File: config.mk
export PLATFORM = asap7
export DESIGN_NAME = wt_voice_engine
export DESIGN_NICKNAME = d
export VERILOG_FILES = /design/src/rtl/wt_pkg.sv /design/src/rtl/wt_interp.sv /design/src/rtl/wt_voice_engine.sv
export SDC_FILE = /design/constraint.sdc
export NUM_CORES = 1
export LEC_CHECK = 0
export ABC_AREA = 1
export BUFFER_PORTS_ARGS = -buffer_cell BUFx2_ASAP7_75t_R
export CORE_MARGIN = 2
export CORE_UTILIZATION = 55
export CORNER = TC
export DETAILED_ROUTE_END_ITERATION = 16
export GPL_TIMING_DRIVEN = 1
export PLACE_DENSITY = 0.78
export SKIP_CTS_REPAIR_TIMING = 1
export SLEW_MARGIN = 20
export SYNTH_ARGS = -nofsm -noshare
export SYNTH_HDL_FRONTEND = slang
export SYNTH_SLANG_ARGS = --single-unit
File: constraint.sdc
# times in ps, capacitances in fF
create_clock -name clk -period 5860 [get_ports clk]
set_input_delay 586 -clock clk [delete_from_list [all_inputs] [get_ports clk]]
set_output_delay 586 -clock clk [all_outputs]
set_load 5 [all_outputs]
File: src/rtl/wt_pkg.sv
// Shared definitions for the wavetable voice engine: ROM geometry, silence level
// and the scan state encoding.
package wt_pkg;

    localparam int WFM_IDX_W    = 8;
    localparam int SAMPLE_IDX_W = 6;
    localparam int SAMPLE_W     = 8;

    localparam logic [SAMPLE_W-1:0] SILENCE = 8'h80;

    typedef enum logic [1:0] {
        IDLE    = 2'd0,
        ISSUE   = 2'd1,
        CAPTURE = 2'd2
    } state_t;

endpackage

File: src/rtl/wt_interp.sv
// Combinational linear interpolation between two adjacent unsigned samples,
// weighted by a 4-bit fraction of the distance from a towards b.
module wt_interp
    import wt_pkg::*;
(
    input  logic [SAMPLE_W-1:0] a,
    input  logic [SAMPLE_W-1:0] b,
    input  logic [3:0]          frac,
    output logic [SAMPLE_W-1:0] y
);

    logic signed [8:0]  d;
    logic signed [13:0] prod;
    logic signed [13:0] sum;

    // Clamp into the unsigned sample range; the floor shift keeps the sum
    // between a and b, so this only guards against future width changes.
    function automatic logic [SAMPLE_W-1:0] sat_u8(input logic signed [13:0] x);
        logic [SAMPLE_W-1:0] r;
        if (x < 14'sd0)
            r = '0;
        else if (x > 14'sd255)
            r = '1;
        else
            r = x[SAMPLE_W-1:0];
        return r;
    endfunction

    assign d    = $signed({1'b0, b}) - $signed({1'b0, a});
    assign prod = 14'(d) * 14'($signed({1'b0, frac}));
    assign sum  = $signed({6'b0, a}) + (prod >>> 4);
    assign y    = sat_u8(sum);

endmodule

File: src/rtl/wt_voice_engine.sv
// Time-multiplexed wavetable oscillator: each sample_tick scans all voices,
// reads one ROM sample per gated voice and emits one sample per voice.
// Optional linear interpolation via port B: define WT_VOICE_ENGINE_INTERP_EN.
module wt_voice_engine
    import wt_pkg::*;
#(
    parameter int NUM_VOICES = 8,
    parameter int VOICE_W    = 3,
    parameter int PHASE_W    = 24
) (
    input  logic                    clk,
    input  logic                    rst,
    input  logic                    sample_tick,
    input  logic                    cfg_we,
    input  logic [VOICE_W-1:0]      cfg_voice,
    input  logic [PHASE_W-1:0]      cfg_step,
    input  logic [WFM_IDX_W-1:0]    cfg_wfm,
    input  logic                    cfg_gate,
    input  logic                    cfg_phase_rst,
    output logic                    rom_re_a,
    output logic [SAMPLE_IDX_W-1:0] rom_addr_a_sample,
    output logic [WFM_IDX_W-1:0]    rom_addr_a_wfm,
    input  logic [SAMPLE_W-1:0]     rom_data_a,
    output logic                    rom_re_b,
    output logic [SAMPLE_IDX_W-1:0] rom_addr_b_sample,
    output logic [WFM_IDX_W-1:0]    rom_addr_b_wfm,
    input  logic [SAMPLE_W-1:0]     rom_data_b,
    output logic                    out_valid,
    output logic [VOICE_W-1:0]      out_voice,
    output logic [SAMPLE_W-1:0]     out_sample,
    output logic                    busy,
    output logic                    overrun
);

    state_t state, state_nx;
    logic [VOICE_W-1:0] v;
    logic               last_voice;

    logic [PHASE_W-1:0]   phase [NUM_VOICES];
    logic [PHASE_W-1:0]   step  [NUM_VOICES];
    logic [WFM_IDX_W-1:0] wfm   [NUM_VOICES];
    logic                 gate  [NUM_VOICES];

    logic                    issue_re;
    logic [SAMPLE_IDX_W-1:0] cur_sample;
    logic [SAMPLE_IDX_W-1:0] addr_sample_p1;
    logic [WFM_IDX_W-1:0]    addr_wfm_p1;
    logic                    gate_p1;
    logic [SAMPLE_W-1:0]     lerp;

    logic                vld_p2;
    logic [VOICE_W-1:0]  voice_p2;
    logic [SAMPLE_W-1:0] sample_p2;

    assign last_voice = (v == VOICE_W'(NUM_VOICES - 1));
    assign cur_sample = phase[v][PHASE_W-1 -: SAMPLE_IDX_W];

    always_ff @(posedge clk or posedge rst) begin
        if (rst)
            state <= IDLE;
        else
            state <= state_nx;
    end

    always_comb begin
        state_nx = state;
        case (state)
            IDLE:    if (sample_tick) state_nx = ISSUE;
            ISSUE:   state_nx = CAPTURE;
            CAPTURE: state_nx = last_voice ? IDLE : ISSUE;
            default: state_nx = IDLE;
        endcase
    end

    always_comb begin
        busy     = (state != IDLE);
        issue_re = (state == ISSUE) && gate[v];
    end

    always_ff @(posedge clk or posedge rst) begin
        if (rst) begin
            v       <= '0;
            overrun <= 1'b0;
        end else begin
            if (state == IDLE && sample_tick)
                v <= '0;
            else if (state == CAPTURE && !last_voice)
                v <= v + VOICE_W'(1);
            if (sample_tick && state != IDLE)
                overrun <= 1'b1;
        end
    end

    // A write landing on a voice's ISSUE cycle only lands at the edge that ends it,
    // so that ISSUE still reads the old configuration.
    always_ff @(posedge clk or posedge rst) begin
        if (rst) begin
            for (int i = 0; i < NUM_VOICES; i++) begin
                step[i] <= '0;
                wfm[i]  <= '0;
                gate[i] <= 1'b0;
            end
        end else if (cfg_we) begin
            step[cfg_voice] <= cfg_step;
            wfm[cfg_voice]  <= cfg_wfm;
            gate[cfg_voice] <= cfg_gate;
        end
    end

    // The phase clear is written last so it beats a coincident accumulate.
    always_ff @(posedge clk or posedge rst) begin
        if (rst) begin
            for (int i = 0; i < NUM_VOICES; i++)
                phase[i] <= '0;
        end else begin
            if (state == CAPTURE && gate_p1)
                phase[v] <= phase[v] + step[v];
            if (cfg_we && cfg_phase_rst)
                phase[cfg_voice] <= '0;
        end
    end

    // ---- ISSUE -> CAPTURE boundary ----
    always_ff @(posedge clk or posedge rst) begin
        if (rst) begin
            addr_sample_p1 <= '0;
            addr_wfm_p1    <= '0;
            gate_p1        <= 1'b0;
        end else begin
            if (issue_re) begin
                addr_sample_p1 <= cur_sample;
                addr_wfm_p1    <= wfm[v];
            end
            if (state == ISSUE)
                gate_p1 <= gate[v];
        end
    end

    assign rom_re_a          = issue_re;
    assign rom_addr_a_sample = issue_re ? cur_sample : addr_sample_p1;
    assign rom_addr_a_wfm    = issue_re ? wfm[v]     : addr_wfm_p1;

`ifdef WT_VOICE_ENGINE_INTERP_EN
    logic [3:0] frac;

    // Phase is still the pre-increment value during CAPTURE.
    assign frac = phase[v][PHASE_W-7 -: 4];

    wt_interp u_interp (
        .a    (rom_data_a),
        .b    (rom_data_b),
        .frac (frac),
        .y    (lerp)
    );

    assign rom_re_b          = rom_re_a;
    assign rom_addr_b_sample = rom_addr_a_sample + SAMPLE_IDX_W'(1);
    assign rom_addr_b_wfm    = rom_addr_a_wfm;
`else
    logic unused_rom_b;

    assign unused_rom_b      = ^rom_data_b;
    assign lerp              = rom_data_a;
    assign rom_re_b          = 1'b0;
    assign rom_addr_b_sample = '0;
    assign rom_addr_b_wfm    = '0;
`endif

    // ---- CAPTURE -> output boundary ----
    always_ff @(posedge clk or posedge rst) begin
        if (rst) begin
            vld_p2    <= 1'b0;
            voice_p2  <= '0;
            sample_p2 <= SILENCE;
        end else begin
            vld_p2 <= (state == CAPTURE);
            if (state == CAPTURE) begin
                voice_p2  <= v;
                sample_p2 <= gate_p1 ? lerp : SILENCE;
            end
        end
    end

    assign out_valid  = vld_p2;
    assign out_voice  = voice_p2;
    assign out_sample = sample_p2;

endmodule
==> flow_metrics.tcl, run 1 <==
set metrics [dict create \
    grt_pass1_wl_um 14360 \
    antenna_cells 0 \
    dr_total_vias 28460 \
    worst_clock_skew_ps 16.34 \
    avgSynthCellArea_um2 0.1424 \
    arrival_ps 616 \
    yosysWarningCount 1 \
    ys_types 39 \
    io_pins 101 \
    clock_latency_ps 109 \
    cts_tree "done" \
    ys_top_cells_by_count "NOR2x1, AO21x1, DFFASRHQNx1, AOI21x1, OAI21x1" \
    drc 0 \
    tightest_slew_ps 265.6 \
    rows 101 \
    crit-reg2reg-launch "v[0]$_DFFE_PP0P_" \
    crit_path_start "v[0]$_DFFE_PP0P_" \
    drv_cap 0 \
    nFillCells 3738 \
    clock-sinks 489 \
    startpoint_type "flop" \
    cts_buffer_depth 3 \
    nets 3431 \
    crit_fanout 66 \
    detailedRoute.firstIterationViolations 550 \
    cellPowerDensity_nw_per_um2 1310 \
    initial_core_util_pct 55.84 \
    coreArea_um2 749.5 \
    syn_area_um2 418.6 \
    grt_pass1_vias 26220 \
    detailed_place_hpwl_um 5724 \
    slew_violations 0 \
    fp.dieH_um 31.59 \
    crit_path_end_kind "output pin" \
    ir_drop_uv 688.9 \
    wl_m3_um 4864 \
    netlist_instances 2940 \
    min_period_ps 1202 \
    routedLengthm2_um 2879 \
    m4WireLength_um 1320 \
    die_x_um 31.59 \
    path_clk_slew_ps 18 \
    drive_gt1_share_pct 10.14 \
    fmax_mhz 831.8 \
    fin_util_pct 59.94 \
    ys_top_cells_by_area "DFFASRHQNx1, NOR2x1, AO21x1, AOI21x1, OAI21x1" \
    min_period_over_period_pct 20.51 \
    max_slew_margin_pct 17.00 \
    routedWlPerCell_um 2.560 \
    die_area_um2 997.7 \
    gp_congestion 0.6273 \
    crit_required_ps 5274 \
    wirelength_um 9330 \
    firstDrtPassIters 4 \
    crit_type "reg2out" \
    cts-buffers-inserted 28 \
    htreeDepth 1 \
    p_leak_nw 270.1 \
    grt_overflow 0 \
    synth_flop_cell "DFFASRHQNx1" \
    outcome "complete, no violations" \
    cts-root-buf "BUFx8" \
    syn2layout_area_growth_pct 7.332 \
    setup_viol 0 \
    synth_top_area_share_pct 44.29 \
    r2r_setup_slack_ps 5016 \
    tns_ps 0 \
    hold_class "reg2reg" \
    post-synth-top-count-cell "NOR2x1" \
    ys_ff_latch 489 \
    io_buffers 77 \
    async_reset_ff_share_pct 100.0 \
    grt_util_all_layers_pct 11.00 \
    synth.largest_area_cell "DFFASRHQNx1" \
    rsz0062_at_grt "false" \
    ys_seq_area_share_pct 44.29 \
    viasPerCell 7.809 \
    worstHoldStart "phase[121]$_DFF_PP0_" \
    ant_nets 0 \
    hold_viol 0 \
    grt_max_degree 170 \
]
==> sequential cells by signal, indices dropped and copies added (netlist names) <==
register        cells
out_voice           3
out_sample          8
wfm                64
state               2
overrun             1
out_valid           1
addr_sample_p1      6
v                   3
step              192
gate_p1             1
phase             192
addr_wfm_p1         8
gate                8
==> area by class of cell <==
class / count / area [µm²] / area share, %
multi-input combinational: 2051 / 204.4 / 45.49
clock buffer: 38 / 10.18 / 2.265
tie: 504 / 22.05 / 4.907
tap: 253 / 7.377 / 1.642
clock inverter: 10 / 1.094 / 0.2434
sequential: 489 / 185.4 / 41.26
inverter: 180 / 8.092 / 1.801
timing repair buffer: 119 / 10.73 / 2.389
==> power by group <==
group	total (mW)	switching (mW)	leakage (nW)	internal [mW]
sequential	0.148	0.0212	82.8	0.126
clock	0.0722	0.0349	16.8	0.0372
combinational	0.369	0.241	171	0.127
total	0.589	0.297	270	0.291
==> kinds of logic after synthesis <==
family / after synthesis / synth area share, %
compound gates: 1163 / 28.98
simple gates: 835 / 17.81
flops: 489 / 44.29
buf+inv: 398 / 6.866
xor+xnor: 52 / 1.992
other cells: 2 / 0.02090
fa+ha+maj: 1 / 0.04877
==> per-stage QoR <==
step	area [µm²]	hold WS, ps	total power [mW]	worst slack, ps	std cells
detailed placement	436.7	59.72	0.5148	4773	3593
floorplan	440.5	56.01	0.4786	3421	3442
global placement	436.5	57.92	0.5079	4775	3591
finish	449.3	59.78	0.5886	4658	3644
CTS	447.9	59.23	0.5863	4656	3641
global route	449.3	61.44	0.6080	4632	3644
==> worst paths after layout <==
kind	end	depth (start not counted)
min in group asynchronous	step[126]$_DFFE_PP0P_	2
hold reg to reg	phase[121]$_DFF_PP0_	1
setup reg to reg	phase[45]$_DFF_PP0_	18
setup / recovery	rom_addr_a_wfm[5]	8
hold / removal	phase[121]$_DFF_PP0_	1
max in group asynchronous	out_sample[7]$_DFFE_PP1P_	6
==> cells in the final DEF (no fill, tap or decap), types with 7 or more instances in the layout <==
cell type and n:
AND2x2 34, AND3x1 16, AO21x1 548, AO22x1 7, AOI21x1 351, AOI221x1 9
BUFx16f 25, BUFx2 80, BUFx3 33, BUFx8 8, DFFASRHQNx1 489, INVx1 175
INVx3 7, NAND2x1 121, NAND2x2 10, NOR2x1 611, NOR2x2 9, OA21x2 22
OA22x2 20, OAI21x1 192, OR2x2 22, TIEHIx1 489, TIELOx1 15, XNOR2x2 17
XOR2x2 35
==> layer usage <==
metal | track usage, % | vias to the layer above | share of wire [%]
M1 | - | 10050 | -
M4 | 2.629 | 201 | 14
M2 | 24.81 | 15960 | 31
M5 | 1.870 | 4 | 2.8
M6 | 0 | 0 | 0.032
M3 | 24.14 | 2243 | 52
M7 | 0 | - | 0
==> critical path, stage by stage (launching register included) <==
cell,delay [ps]
DFFASRHQNx1,89
INVx6,60
NOR2x1,113
AO221x1,46
OA21x2,22
OA21x2,74
NOR2x1,26
AO21x1,30
BUFx2,30
No activity file was read; power rests on OpenSTA's default activity.
==> run 2, diff against run 1 <==
--- a/config.mk
+++ b/config.mk
@@ -5,14 +5,14 @@
 export SDC_FILE = /design/constraint.sdc
 export NUM_CORES = 1
 export LEC_CHECK = 0
-export ABC_AREA = 1
+export ABC_AREA = 0
 export BUFFER_PORTS_ARGS = -buffer_cell BUFx2_ASAP7_75t_R
 export CORE_MARGIN = 2
 export CORE_UTILIZATION = 55
 export CORNER = TC
 export DETAILED_ROUTE_END_ITERATION = 16
 export GPL_TIMING_DRIVEN = 1
-export PLACE_DENSITY = 0.78
+export PLACE_DENSITY = 0.81
 export SKIP_CTS_REPAIR_TIMING = 1
 export SLEW_MARGIN = 20
 export SYNTH_ARGS = -nofsm -noshare
==> constraint.sdc (replaced) <==
# times in ps, capacitances in fF
create_clock -name clk -period 1070 [get_ports clk]
set_input_delay 107 -clock clk [delete_from_list [all_inputs] [get_ports clk]]
set_output_delay 107 -clock clk [all_outputs]
set_load 5 [all_outputs]
==> flow_metrics.tcl, run 2 <==
set metrics [dict create \
    crit_required_ps 963 \
    arrival_ps 695 \
    synth_top_area_share_pct 45.66 \
    reg_top3 "phase (192), step (192), wfm (64)" \
    synth.largest_area_cell "DFFASRHQNx1" \
    fmax_mhz 1246 \
    hold_viol 0 \
    clkPwrFrac_pct 13.8 \
    worst_clock_skew_ps 13.60 \
    crit_fanout 52 \
    post-synth-top-count-cell "NAND2x1" \
    grt_util_all_layers_pct 11.47 \
    startpoint_type "flop" \
    die_x_um 31.17 \
    syn2layout_area_growth_pct 8.239 \
    place_ws_ps 328.4 \
    cellPowerDensity_nw_per_um2 6599 \
    routedLengthm2_um 2853 \
    yosysWarningCount 1 \
    detailed_place_hpwl_um 5961 \
    tightest_slew_ps 371.5 \
    nFillCells 3464 \
    io_buffers 77 \
    dr_total_vias 29060 \
    antenna_cells 0 \
    seq_power_share_pct 26.3 \
    initial_core_util_pct 55.47 \
    die_area_um2 971.4 \
    ys_top_cells_by_count "NAND2x1, DFFASRHQNx1, OA211x2, OA21x2, INVx1" \
    ys_seq_area_share_pct 45.66 \
    rsz0062_at_grt "false" \
    p_switching_mw 1.261 \
    m4WireLength_um 1652 \
    clock-sinks 489 \
    netlist_instances 2819 \
    grt_pass1_wl_um 14500 \
    ant_nets 0 \
    drv_cap 0 \
    ys_top_cells_by_area "DFFASRHQNx1, NAND2x1, OA211x2, OA21x2, BUFx2" \
    cts-root-buf "BUFx8" \
    min_period_over_period_pct 74.99 \
    slew_violations 38 \
    regArea_um2 185.4 \
    ys_ff_latch 489 \
    p_leak_nw 302.8 \
    max_slew_margin_pct -16.08 \
    viasPerCell 8.264 \
    r2r_setup_slack_ps 299 \
    final_cell_mix "NAND2x1, DFFASRHQNx1, TIEHIx1" \
    pwr-share-comb_pct 59.9 \
    multiInputGateArea_um2 193.1 \
    cts_buffer_depth 3 \
    io_pins 101 \
    crit_path_end_kind "output pin" \
    wl_m3_um 4852 \
    avgSynthCellArea_um2 0.1440 \
    grt_pass1_vias 25880 \
    path_clk_slew_ps 17 \
    async_reset_ff_share_pct 100.0 \
    firstDrtPassIters 4 \
    routedWlPerCell_um 2.726 \
    grt_max_degree 139 \
    outcome "finished, violations left" \
    ir_drop_uv 3368 \
    clock_latency_ps 105 \
    setup_ws_ps 267.6 \
    wirelength_um 9586 \
    drive_gt1_share_pct 34.55 \
    fp.dieH_um 31.17 \
    p_sw_share_pct 43.49 \
    htreeDepth 1 \
    violations "slew limit" \
    setup_viol 0 \
    ys_types 43 \
    cts_tree "done" \
    rows 100 \
    min_period_ps 802.4 \
    hold_class "in2async" \
    crit_type "reg2out" \
    detailedRoute.firstIterationViolations 808 \
    synth_flop_cell "DFFASRHQNx1" \
    final_common_cell "NAND2x1" \
    nets 3307 \
    tns_ps 0 \
    gp_congestion 0.6606 \
    worstRegToRegCells 13 \
    syn_area_um2 406.0 \
    p_int_mw 1.639 \
    grt_overflow 0 \
    cts-buffers-inserted 27 \
    drc 0 \
    coreArea_um2 731.9 \
]
## run 2: per-stage QoR
stage	hold WS [ps]	std cells	power (mW)	instance area (µm²)	utilization [%]
4_1_cts	25.88	3513	2.869	438.1	59.86
3_3_place_gp	67.65	3468	2.445	426.8	58.31
6_report	5.784	3516	2.900	439.4	60.04
5_1_grt	1.591	3516	2.972	439.4	60.04
2_1_floorplan	66.86	3321	2.263	428.0	-
3_5_place_dp	69.71	3468	2.475	426.8	58.31
## run 2: worst max-delay path, cell delays in order, from the launching register on
cell and delay, ps:
DFFASRHQNx1 147, BUFx3 97, OA211x2 52, OR3x1 19, AND3x1 90, INVx1 78
AO21x1 41, BUFx2 30
## run 2: power groups by stage
| stage | Sequential, mW | Clock, mW | Combinational, mW |
|---|---|---|---|
| 5_1_grt | 0.770 | 0.414 | 1.79 |
| 2_1_floorplan | 0.759 | 0 | 1.50 |
| 4_1_cts | 0.763 | 0.398 | 1.71 |
| 3_5_place_dp | 0.773 | 0 | 1.70 |
| 3_3_place_gp | 0.770 | 0 | 1.68 |
| 6_report | 0.763 | 0.399 | 1.74 |
## run 2: area by class of cell
type,instances,area share (%)
timing repair buffer,118,2.452
tap,251,1.666
multi-input combinational,1895,43.93
inverter,214,2.173
sequential,489,42.18
tie,504,5.017
clock buffer,39,2.366
clock inverter,6,0.2090
## run 2: routing by layer
metal	up-vias	GRT usage, %	share of wire, %
M7	-	0	0
M3	2824	24.35	51
M5	6	1.660	2.4
M1	9927	-	-
M4	239	3.331	17
M2	16060	26.63	30
M6	0	0	0.021
## run 2: cells by family after synthesis
group / synth area share, %
simple gates: 20.38
compound gates: 25.04
flops: 45.66
buf+inv: 6.766
xor+xnor: 1.429
fa+ha+maj: 0.6967
other cells: 0.02155
## run 2: path summary, 6_finish.rpt
path / from / to
max: v[0]$_DFFE_PP0P_ / rom_addr_a_wfm[3]
min: rst / step[1]$_DFFE_PP0P_
max reg2reg: v[0]$_DFFE_PP0P_ / phase[106]$_DFF_PP0_
min reg2reg: addr_sample_p1[5]$_DFF_PP0_ / addr_sample_p1[5]$_DFF_PP0_
max in group asynchronous: rst / out_sample[7]$_DFFE_PP1P_
min in group clk: sample_tick / overrun$_DFFE_PP0P_
